<file path="src/rtl/simple_bus_arbiter.sv">
// Two-requester round-robin arbiter for a single shared bus.
// Issues one command per arbitration and returns read data after RD_LATENCY cycles.
module simple_bus_arbiter #(
    parameter int unsigned RD_LATENCY = 1
) (
    input  logic        clk,
    input  logic        rst_n,
    input  logic        m0_req,
    input  logic        m0_op,
    input  logic [15:0] m0_addr,
    input  logic [15:0] m0_wr_data,
    input  logic        m1_req,
    input  logic        m1_op,
    input  logic [15:0] m1_addr,
    input  logic [15:0] m1_wr_data,
    output logic        m0_gnt,
    output logic        m1_gnt,
    output logic        m0_rd_valid,
    output logic        m1_rd_valid,
    output logic [15:0] m0_rd_data,
    output logic [15:0] m1_rd_data,
    output logic        bus_valid,
    output logic        bus_op,
    output logic [15:0] bus_addr,
    output logic [15:0] bus_wr_data,
    input  logic [15:0] bus_rd_data,
    output logic        busy
);

    typedef enum logic [1:0] {IDLE, ISSUE, WAIT_RD} state_t;

    localparam logic [3:0] LAT = 4'(RD_LATENCY);

    state_t      state, state_nxt;
    logic        last, last_nxt;     // 1 = m1 was granted last
    logic        sel, sel_nxt;       // owner of the transaction in flight
    logic [3:0]  cnt, cnt_nxt;
    logic        pick;
    logic        m0_gnt_nxt, m1_gnt_nxt;
    logic        m0_rd_valid_nxt, m1_rd_valid_nxt;
    logic [15:0] m0_rd_data_nxt, m1_rd_data_nxt;
    logic        bus_valid_nxt, bus_op_nxt;
    logic [15:0] bus_addr_nxt, bus_wr_data_nxt;

    always_comb begin
        state_nxt       = state;
        last_nxt        = last;
        sel_nxt         = sel;
        cnt_nxt         = cnt;
        pick            = 1'b0;
        m0_gnt_nxt      = 1'b0;
        m1_gnt_nxt      = 1'b0;
        m0_rd_valid_nxt = 1'b0;
        m1_rd_valid_nxt = 1'b0;
        m0_rd_data_nxt  = m0_rd_data;
        m1_rd_data_nxt  = m1_rd_data;
        bus_valid_nxt   = 1'b0;
        bus_op_nxt      = 1'b0;
        bus_addr_nxt    = '0;
        bus_wr_data_nxt = '0;

        case (state)
            IDLE: begin
                if (m0_req || m1_req) begin
                    // On conflict the requester not granted last wins.
                    pick          = (m0_req && m1_req) ? ~last : m1_req;
                    sel_nxt       = pick;
                    last_nxt      = pick;
                    state_nxt     = ISSUE;
                    bus_valid_nxt = 1'b1;
                    m0_gnt_nxt    = ~pick;
                    m1_gnt_nxt    = pick;
                    bus_op_nxt    = pick ? m1_op : m0_op;
                    bus_addr_nxt  = pick ? m1_addr : m0_addr;
                    if (bus_op_nxt)
                        bus_wr_data_nxt = pick ? m1_wr_data : m0_wr_data;
                end
            end
            ISSUE: begin
                if (bus_op) begin
                    state_nxt = IDLE;
                end else begin
                    state_nxt = WAIT_RD;
                    cnt_nxt   = LAT;
                end
            end
            WAIT_RD: begin
                if (cnt <= 4'd1) begin
                    state_nxt = IDLE;
                    cnt_nxt   = '0;
                    if (sel) begin
                        m1_rd_data_nxt  = bus_rd_data;
                        m1_rd_valid_nxt = 1'b1;
                    end else begin
                        m0_rd_data_nxt  = bus_rd_data;
                        m0_rd_valid_nxt = 1'b1;
                    end
                end else begin
                    cnt_nxt = cnt - 4'd1;
                end
            end
            default: state_nxt = IDLE;
        endcase
    end

    always_ff @(posedge clk or negedge rst_n) begin
        if (!rst_n) begin
            state       <= IDLE;
            last        <= 1'b1;
            sel         <= 1'b0;
            cnt         <= '0;
            m0_gnt      <= 1'b0;
            m1_gnt      <= 1'b0;
            m0_rd_valid <= 1'b0;
            m1_rd_valid <= 1'b0;
            m0_rd_data  <= '0;
            m1_rd_data  <= '0;
            bus_valid   <= 1'b0;
            bus_op      <= 1'b0;
            bus_addr    <= '0;
            bus_wr_data <= '0;
        end else begin
            state       <= state_nxt;
            last        <= last_nxt;
            sel         <= sel_nxt;
            cnt         <= cnt_nxt;
            m0_gnt      <= m0_gnt_nxt;
            m1_gnt      <= m1_gnt_nxt;
            m0_rd_valid <= m0_rd_valid_nxt;
            m1_rd_valid <= m1_rd_valid_nxt;
            m0_rd_data  <= m0_rd_data_nxt;
            m1_rd_data  <= m1_rd_data_nxt;
            bus_valid   <= bus_valid_nxt;
            bus_op      <= bus_op_nxt;
            bus_addr    <= bus_addr_nxt;
            bus_wr_data <= bus_wr_data_nxt;
        end
    end

    assign busy = (state != IDLE);

endmodule

</file>
<file path="config.mk">
export PLATFORM = asap7
export DESIGN_NAME = simple_bus_arbiter
export DESIGN_NICKNAME = d
export VERILOG_FILES = /design/src/rtl/simple_bus_arbiter.sv
export SDC_FILE = /design/constraint.sdc
export NUM_CORES = 1
export LEC_CHECK = 0
export BUFFER_PORTS_ARGS = -buffer_cell BUFx2_ASAP7_75t_R
export CORE_MARGIN = 2
export CORE_UTILIZATION = 30
export CORNER = TC
export CTS_CLUSTER_DIAMETER = 25
export DETAILED_ROUTE_END_ITERATION = 16
export PLACE_DENSITY = 0.53
export SLEW_MARGIN = 10
export SYNTH_ARGS = -nofsm -noshare
export SYNTH_HDL_FRONTEND = slang
export SYNTH_SLANG_ARGS = --single-unit
</file>
<file path="constraint.sdc">
# times in ps, capacitances in fF
create_clock -name clk -period 250 [get_ports clk]
set_clock_uncertainty 10 [all_clocks]
set_input_delay 25 -clock clk [delete_from_list [all_inputs] [get_ports clk]]
set_output_delay 25 -clock clk [all_outputs]
set_load 2 [all_outputs]
</file>
==> impl_metrics.py, run 1 <==
metrics = {
    "floorplanning": {
        "die_y_um": 17.1,
        "io_pins": 157,
        "std_cell_rows": 47,
        "dieArea_um2": 293,
        "core_region_area_um2": 165,
        "start_util_pct": 31.2,
        "die_w_um": 17.1,
    },
    "global_routing": {
        "grt_pass1_wl_um": 2280,
        "grt_use_total_pct": 6.06,
        "overflow": 0,
        "grt_pass1_vias": 4282,
        "grt_max_degree": 29,
    },
    "power_and_ir_drop": {
        "power_leakage_nw": 61.4,
        "ir_drop_v": 0.00403,
        "total_power_mw": 1.61,
        "powerDensity_nw_per_um2": 19500,
    },
    "clocking": {
        "numCtsBuffers": 9,
        "htree_levels": 3,
        "cts_tree": "built",
        "clock-root-buffer": "BUFx4",
        "clkTransAtPathRegs_ps": 24,
        "cts_sinks": 78,
        "cts_buffer_depth": 2,
        "clk_latency_ps": 63,
    },
    "timing": {
        "fin_crit_ps": 250,
        "worst_pin_slew_ps": 108,
        "setup_viol": 1,
        "timing.slew.headroom_pct": 66.3,
        "rsz0062_at_grt": "true",
        "fmax_mhz": 3990,
        "fin_ws_ps": -0.401,
        "hold_viol": 0,
        "fin_crit_sh_pct": 100,
        "slew_viol_final": 0,
    },
    "drt": {
        "vias_per_cell": 5.48,
        "wl_per_cell_um": 1.83,
        "drt_iter0_drc": 77,
        "ant_nets": 0,
        "route.detailed.drc": 0,
        "firstDrtPassIters": 2,
        "finalWirelength_um": 1540,
        "vias": 4618,
    },
    "yosys": {
        "synth_area_um2": 51.6,
        "synth_seq_cells": 78,
        "syn_avg_cell_area_um2": 0.151,
        "synthAdderAreaFrac_pct": 0,
        "synthXorXnorAreaFrac_pct": 0,
        "synth_cell_types": 22,
        "synthTopCellsByCount": "INVx1, DFFASRHQNx1, AND2x2",
        "yosysTopAreaCell": "DFFASRHQNx1",
        "yosys.cell_count.top_type": "INVx1",
        "ys.flop_type": "DFFASRHQNx1",
        "synth_compound_area_share_pct": 15.9,
        "yosys-top-cells-area": "DFFASRHQNx1, INVx1, AND2x2",
        "synthSimpleGateAreaFrac_pct": 14.6,
        "synth_comb_area_leader": "compound AO/OA/AOI/OAI gates",
        "ys_async_sr_fraction_pct": 100,
        "synth_top_area_share_pct": 57.3,
        "synth.yosys.seq_area_share_pct": 57.3,
        "ys_warn_count": 1,
        "synthCells": 341,
    },
    "worst_setup_path": {
        "path_max_fanout": 5,
        "cp.required_ps": 298,
        "critPathKind": "register to register",
        "critical_path_arrival_ps": 298,
        "crit_path_start_kind": "register",
        "cp-end-kind": "register",
    },
    "flow_run": {
        "maxCapViolCount": 0,
    },
    "finish": {
        "fill_cells": 840,
        "multi_input_comb_area_um2": 16.2,
        "diodes": 0,
        "final_nets": 830,
        "syn_to_final_growth_pct": 60.7,
        "stdcell_count": 843,
        "drive_gt1_share_pct": 58.1,
        "seqCellArea_um2": 29.6,
    },
    "placed_design": {
        "post-place-ws_ps": 0.566,
        "globalplace.congestion": 0.550,
        "dpl.hpwl_um": 1070,
        "numPortBuffers": 156,
        "placedCellCount": 667,
    },
    "min_path": {
        "min_path_type": "primary input to register",
    },
    "status": {
        "violations": "negative setup slack",
        "run_status": "finished with violations",
    },
}
layer usage:
metal	wire [µm]	part of all wire [%]	GRT usage, %
M2	566	37	12.1
M3	658	43	10.7
M4	228	15	4.44
M5	90	5.8	2.82
M6	0	0	0
M7	0	0	0
registers in the layout, indices dropped and copies added, names as in the netlist:
name and flops:
last 1, bus_op 1, bus_wr_data 16, m1_rd_valid 1
sel 1, m0_rd_valid 1, cnt 4, m1_rd_data 16
m1_gnt 1, m0_rd_data 16, bus_valid 1, state 2
bus_addr 16, m0_gnt 1
worst paths after layout:
path                            slack [ps]     start       endpoint  cells past startpoint
worst max-delay path                  -0.4  state[0]  m1_rd_data[5]                      6
worst min-delay path                     4    m1_req      bus_valid                      3
worst max register to register        -0.4  state[0]  m1_rd_data[5]                      6
worst min register to register          50       sel            sel                      1
max in group asynchronous              139     rst_n           last                      5
min in group asynchronous               14     rst_n    m0_rd_valid                      5
area by class of cell:
cell class                      count  share of cell area (%)
Tie cell                           78                    4.12
Sequential cell                    78                    35.7
Timing Repair Buffer              333                    30.8
Clock inverter                      2                   0.176
Tap cell                           94                    3.31
Inverter                           82                    4.38
Clock buffer                       14                    1.99
Multi-Input combinational cell    162                    19.5
timing repair:
| action | CTS | global route |
|---|---|---|
| setup buffers | 4 | 1 |
| pin swaps | 2 | 1 |
| setup endpoints to repair | 24 | 49 |
| hold buffers | 139 | 12 |
| hold endpoints to repair | 90 | 12 |
| resized for setup | 14 | 14 |
| cloned | 2 | 2 |
power breakdown:
group / total (mW) / switching [mW] / internal (mW)
clock: 0.248 / 0.126 / 0.122
combinational: 0.794 / 0.372 / 0.423
sequential: 0.570 / 0.0790 / 0.491
total: 1.61 / 0.577 / 1.04
logic make-up (layout without fill, tap and decap cells):
kind of cell	count (synthesis)	after routing
buffers and inverters	100	431
and+or+nand+nor	83	83
AOI/OAI and AO/OA	79	79
DFF	78	78
other	1	78
critical path, stage by stage, from the launching register on:
cell         delay [ps]
DFFASRHQNx1          64
BUFx3                23
AND3x4               28
AND4x2               49
BUFx6f               31
NOR2x2               11
AO21x2               26
layout by cell type, fill, tap and decap left out, types with 14 or more instances in the layout:
cell type and count:
AO21x2 20, INVx1 81, TIEHIx1 78, AO21x1 14, AND2x2 33, AO32x1 17, OA21x2 22, BUFx2 308
DFFASRHQNx1 78, NOR2x1 25
per-stage QoR:
| stage | TNS, ps | util, % | cell area, µm² | hold slack (ps) |
|---|---|---|---|---|
| after floorplan | 0 | - | 54.9 | -11.7 |
| after global placement | 0 | 41.3 | 68.1 | 38.5 |
| after detailed placement | 0 | 41.3 | 68.1 | 38.5 |
| after CTS | 0 | 49.1 | 81.2 | -12.7 |
| after global routing | -77.4 | 50.2 | 82.9 | 0.411 |
| final | -0.401 | 50.2 | 82.9 | 3.77 |
Note: power is estimated with default switching activity, not from simulation.
==> run 2: changes to the inputs <==
- CORE_UTILIZATION: 30 -> 45
- PLACE_DENSITY: 0.53 -> 0.74
==> run 2 against run 1 <==
Compared with the run above:
- die area decreased by 26%
- the run ends with negative hold slack, negative setup slack unresolved
- cell count is 4.0% lower
- global-route usage up 1.8 points
- hold slack worse by 5.7 ps
- worst setup slack lost 3.0 ps
- total power shrank 1.2%
- utilization increased by 22 points
- routed wire length down 6.7%
- design area down 2.7%
- via count shrank 1.7%
==> impl_metrics.py, run 2 (synthesis gave the netlist of run 1 again) <==
metrics = {
    "timing": {
        "timing.slew.headroom_pct": 59.6,
        "setup_viol": 5,
        "fin_ws_ps": -3.44,
        "timing.hold.ws_ps": -1.92,
        "worst_pin_slew_ps": 129,
        "fin_crit_ps": 253,
        "hold_viol": 3,
        "rsz0062_at_grt": "true",
        "slew_viol_final": 0,
        "fmax_mhz": 3950,
        "fin_crit_sh_pct": 101,
    },
    "floorplanning": {
        "die_w_um": 14.7,
        "die_y_um": 14.7,
        "dieArea_um2": 216,
        "std_cell_rows": 39,
        "start_util_pct": 46.0,
        "core_region_area_um2": 112,
        "io_pins": 157,
    },
    "global_routing": {
        "grt_use_total_pct": 7.88,
        "grt_max_degree": 44,
        "grt_pass1_vias": 4350,
        "grt_pass1_wl_um": 2190,
        "overflow": 0,
    },
    "drt": {
        "vias_per_cell": 5.61,
        "wl_per_cell_um": 1.78,
        "ant_nets": 0,
        "route.m4.wl_um": 246,
        "drt-m2-wl_um": 464,
        "vias": 4540,
        "m3_length_um": 652,
        "drt_iter0_drc": 97,
        "firstDrtPassIters": 4,
        "route.detailed.drc": 0,
        "finalWirelength_um": 1440,
    },
    "placed_design": {
        "globalplace.congestion": 0.564,
        "dpl.hpwl_um": 987,
        "numPortBuffers": 156,
        "dpl_cell_area_um2": 67.4,
    },
    "power_and_ir_drop": {
        "power_leakage_nw": 59.6,
        "total_power_mw": 1.59,
        "powerDensity_nw_per_um2": 19800,
        "ir_drop_v": 0.0106,
    },
    "clocking": {
        "clkTransAtPathRegs_ps": 23,
        "numCtsBuffers": 9,
        "clock-root-buffer": "BUFx4",
        "cts_sinks": 78,
        "clk_latency_ps": 63,
        "cts_tree": "built",
        "htree_levels": 3,
        "cts_buffer_depth": 2,
    },
    "min_path": {
        "min_path_type": "primary input to asynchronous set/reset pin",
    },
    "worst_setup_path": {
        "path_max_fanout": 17,
        "reg2reg_to": "m0_rd_data[8]",
        "cp_cell_sequence": "BUFx3 > AND3x4 > AND4x2 > BUFx12f > NOR2x1 > AO21x2",
        "r2r_start": "state[0]",
        "critical_path_arrival_ps": 300,
        "crit_path_start_kind": "register",
        "ff2ff_setup_slack_ps": -3,
        "cp.required_ps": 297,
        "critPathKind": "register to register",
        "cp_slowest_cell": "DFFASRHQNx1",
        "cp-end-kind": "register",
        "rr_worst_depth": 6,
        "critPathMaxStageDelay_ps": 65,
    },
    "finish": {
        "layout_common_cells": "BUFx2, INVx1, DFFASRHQNx1, TIEHIx1, AND2x2",
        "drive_gt1_share_pct": 56.4,
        "diodes": 0,
        "layout_commonest_cell": "BUFx2",
        "final_nets": 813,
        "design_area_um2": 80.6,
        "syn_to_final_growth_pct": 56.4,
    },
    "flow_run": {
        "maxCapViolCount": 0,
    },
    "status": {
        "violations": "negative hold slack, negative setup slack",
        "run_status": "finished with violations",
    },
}
-- run 2: cell count changes in the layout (fill, tap and decap cells not counted), moves of 2 or more --
| cell | change |
|---|---|
| BUFx6f | -4 |
| BUFx2 | -15 |
| BUFx12f | +2 |
| NOR2x2 | -5 |
| NOR2x1 | +5 |
| BUFx3 | +3 |
| BUFx4f | -3 |
-- run 2: cell type report --
type	instances	area, µm²
Multi-Input combinational cell	162	15.9
Tap cell	78	2.27
Fill cell	525	31.4
Clock buffer	13	1.57
Clock inverter	2	0.160
Timing Repair Buffer	316	24.2
Inverter	82	3.60
Sequential cell	78	29.6
Tie cell	78	3.41
-- run 2: through the flow --
step	util (%)	hold slack, ps	TNS (ps)	setup WS, ps	instances
floorplan	-	-11.7	0	0.181	418
global placement	60.2	38.6	0	16.4	649
detailed placement	60.2	38.7	0	10.5	649
CTS	70.9	-9.73	0	1.95	800
global route	72.0	0.426	-57.2	-6.52	809
finish	72.0	-1.92	-7.66	-3.44	809
-- run 2: layer usage --
layer / part of all wire, % / vias up / global-route usage, %
M3: 45 / 388 / 14.9
M2: 32 / 2319 / 15.7
M6: 0 / 0 / 0
M4: 17 / 82 / 5.51
M5: 5.4 / 0 / 2.89
M7: 0 / - / 0
M1: - / 1751 / -
-- run 2: where the power goes --
| group | internal [mW] | leakage (nW) | switching [mW] | total (mW) |
|---|---|---|---|---|
| sequential | 0.491 | 12.4 | 0.0743 | 0.565 |
| clock | 0.119 | 2.17 | 0.122 | 0.241 |
| combinational | 0.418 | 45.1 | 0.369 | 0.787 |
| total | 1.03 | 59.6 | 0.565 | 1.59 |
-- run 2: worst max-delay path: cells and delay by family, from the launching register on --
family / cells / cell delay (ps)
and+or+nand+nor: 3 / 90
buffers and inverters: 2 / 51
DFF: 1 / 65
AOI/OAI and AO/OA: 1 / 26
-- run 2: worst max path at each step --
stage                        start              end  slack [ps]  depth (start not counted)
after floorplan           state[0]  bus_wr_data[10]         0.2                          6
after global placement    state[0]   bus_wr_data[2]          16                          5
after detailed placement    cnt[2]    m1_rd_data[9]          10                          5
after CTS                 state[0]    m1_rd_data[6]           2                          6
after global routing      state[0]   m0_rd_data[10]          -7                          6
final                     state[0]    m0_rd_data[8]          -3                          6
-- run 2: timing repair --
item                                    in CTS  in global routing
endpoints found under the setup margin       1                 32
pin swaps                                    1                  1
setup buffers                                2                  2
hold endpoints to repair                   146                  3
hold buffers                               134                  3
gates cloned                                 0                  4
gates resized for setup                      5                 16
==> run 3: changes to the inputs <==
- ABC_AREA: not set -> 1
- CORE_UTILIZATION: 45 -> 47
- HOLD_SLACK_MARGIN: not set -> 8.0
- PLACE_DENSITY: 0.74 -> 0.75
- REMOVE_ABC_BUFFERS: not set -> 1
==> run 3 against run 2 <==
Compared with the run above:
- the flow finishes with violations (negative setup slack)
- design area rose by 18%
- die area rose by 11%
- critical path type unchanged
- sequential cell count is the same
- via count grew 19%
- critical endpoint is now bus_wr_data[7]
- non-clock buffer count increased by 40
- critical path depth unchanged
- register-to-register slack gained 2 ps
- hold slack improved by 12 ps
- total power up 20%
- cell count up 16%
- largest cell class unchanged
- clock-buffer cell count is 2 higher
- combinational power is 36% higher
==> impl_metrics.py, run 3 <==
metrics = {
    "timing": {
        "fin_setup_tns_ps": -1.41,
        "setup_viol": 2,
        "slew_viol_final": 0,
        "timing.slew.headroom_pct": 68.4,
        "worst_pin_slew_ps": 101,
        "fin_ws_ps": -1.00,
        "rsz0062_at_grt": "true",
        "fmax_mhz": 3980,
        "fin_crit_sh_pct": 100,
        "hold_viol": 0,
        "fin_crit_ps": 251,
    },
    "global_routing": {
        "use_m4_pct": 6.31,
        "grt_use_total_pct": 8.45,
        "top_usage_layer": "M3",
        "grt_pass1_vias": 5188,
        "grt.m3_usage_pct": 17.2,
        "overflow": 0,
        "grt_max_degree": 51,
        "grt_pass1_wl_um": 2620,
        "grtUsagem2_pct": 14.9,
    },
    "drt": {
        "finalWirelength_um": 1780,
        "firstDrtPassIters": 2,
        "route.detailed.drc": 0,
        "wl_per_cell_um": 1.90,
        "vias": 5423,
        "drt_iter0_drc": 87,
        "ant_nets": 0,
        "vias_per_cell": 5.79,
        "m3_length_um": 887,
        "route.m4.wl_um": 281,
        "drt-m2-wl_um": 522,
    },
    "finish": {
        "drive_gt1_share_pct": 50.6,
        "fill_cells": 523,
        "design_area_um2": 94.9,
        "stdcell_count": 936,
        "final_nets": 935,
        "layout_common_cells": "BUFx2, INVx1, DFFASRHQNx1, TIEHIx1, OAI21x1",
        "layout_commonest_cell": "BUFx2",
        "syn_to_final_growth_pct": 53.4,
        "diodes": 0,
    },
    "placed_design": {
        "globalplace.congestion": 0.551,
        "placedCellCount": 739,
        "dpl.hpwl_um": 1110,
        "numPortBuffers": 156,
        "dpl_cell_area_um2": 79.2,
    },
    "status": {
        "violations": "negative setup slack",
        "run_status": "finished with violations",
    },
    "power_and_ir_drop": {
        "total_power_mw": 1.91,
        "powerDensity_nw_per_um2": 20100,
        "ir_drop_v": 0.00735,
        "power_leakage_nw": 66.3,
    },
    "floorplanning": {
        "core_region_area_um2": 126,
        "std_cell_rows": 41,
        "dieArea_um2": 239,
        "die_y_um": 15.5,
        "start_util_pct": 49.1,
        "die_w_um": 15.5,
        "io_pins": 157,
    },
    "yosys": {
        "yosys.cell_count.top_type": "INVx1",
        "synth_seq_cells": 78,
        "synthTopCellsByCount": "INVx1, DFFASRHQNx1, OAI21x1",
        "yosysTopAreaCell": "DFFASRHQNx1",
        "yosys-top-cells-area": "DFFASRHQNx1, NAND3x1, OAI21x1",
        "synthCells": 428,
        "syn_avg_cell_area_um2": 0.145,
        "ys_warn_count": 1,
        "synth_cell_types": 26,
        "ys_async_sr_fraction_pct": 100,
        "synth.yosys.seq_area_share_pct": 47.8,
        "ys.flop_type": "DFFASRHQNx1",
        "synth_top_area_share_pct": 47.8,
        "synth_area_um2": 61.9,
    },
    "clocking": {
        "cts_sinks": 78,
        "cts_tree": "built",
        "clock-root-buffer": "BUFx4",
        "numCtsBuffers": 9,
        "htree_levels": 3,
        "cts_buffer_depth": 2,
        "clkTransAtPathRegs_ps": 25,
        "clk_latency_ps": 64,
    },
    "worst_setup_path": {
        "cp.required_ps": 287,
        "path_max_fanout": 50,
        "cp-end-kind": "register",
        "ff2ff_setup_slack_ps": -1,
        "cp_cell_sequence": "OAI21x1 > BUFx24 > NOR2x1 > AOI21x1 > BUFx2 > NOR2x2",
        "critical_path_arrival_ps": 288,
        "cp_slowest_cell": "DFFASRHQNx1",
        "critPathMaxStageDelay_ps": 71,
        "crit_path_start_kind": "register",
        "critPathKind": "register to register",
    },
    "flow_run": {
        "maxCapViolCount": 0,
    },
    "min_path": {
        "min_path_type": "primary input to register",
    },
}
==> run 3: layer usage <==
metal | up-vias | part of all wire (%)
M7 | - | 0
M6 | 0 | 0
M5 | 0 | 4.9
M4 | 85 | 16
M3 | 427 | 50
M2 | 2870 | 29
M1 | 2041 | -
==> run 3: what timing repair did <==
action                                  in CTS  in global routing
hold buffers                               153                 21
gates resized for setup                      0                 11
endpoints found under the hold margin      107                 20
endpoints found under the setup margin       0                 40
setup buffers                                0                  5
==> run 3: cell families (layout without fill, tap and decap cells) <==
kind of cell / after synthesis / after routing / share of synthesized area [%]
simple gates: 162 / 162 / 28.8
buf+inv: 123 / 472 / 11.1
flops: 78 / 78 / 47.8
compound gates: 63 / 63 / 12.0
other cells: 1 / 78 / 0.0707
xor+xnor: 1 / 1 / 0.259
==> run 3: critical path: cells and delay by family (launching register included) <==
family	cells	cell delay, ps
flops	1	71
buf+inv	2	61
compound gates	2	36
simple gates	2	36
==> run 3: area by class of cell <==
type	count	area, µm²	share of cell area (%)
Tap cell	82	2.39	2.52
Timing Repair Buffer	356	27.5	29.0
Inverter	100	4.48	4.72
Sequential cell	78	29.6	31.2
Tie cell	78	3.41	3.59
Multi-Input combinational cell	226	25.5	26.9
Clock inverter	1	0.0729	0.0768
Clock buffer	15	1.95	2.06
==> run 3: where the power goes <==
group          internal, mW  switching, mW  leakage (nW)
clock                 0.147          0.128          2.62
combinational         0.432          0.634          51.0
sequential            0.516         0.0505          12.6
==> run 3: worst paths after layout <==
kind	endpoint	from	depth (start not counted)
worst min register to register	m1_rd_data[14]	m1_rd_data[14]	3
max in group asynchronous	m0_rd_data[2]	rst_n	5
min in group asynchronous	bus_wr_data[3]	rst_n	5
worst max-delay path	bus_wr_data[7]	last	6
worst min-delay path	bus_wr_data[13]	m1_wr_data[13]	6
worst max register to register	bus_wr_data[7]	last	6
==> run 3: through the flow <==
stage | hold WS, ps | setup slack, ps | util [%]
after global routing | 8.16 | -2.90 | 75.3
after floorplan | -11.7 | -329 | -
after detailed placement | 27.2 | 2.81 | 62.8
after CTS | -14.7 | 2.26 | 73.3
final | 9.86 | -1.00 | 75.3
after global placement | 26.9 | 7.83 | 62.8
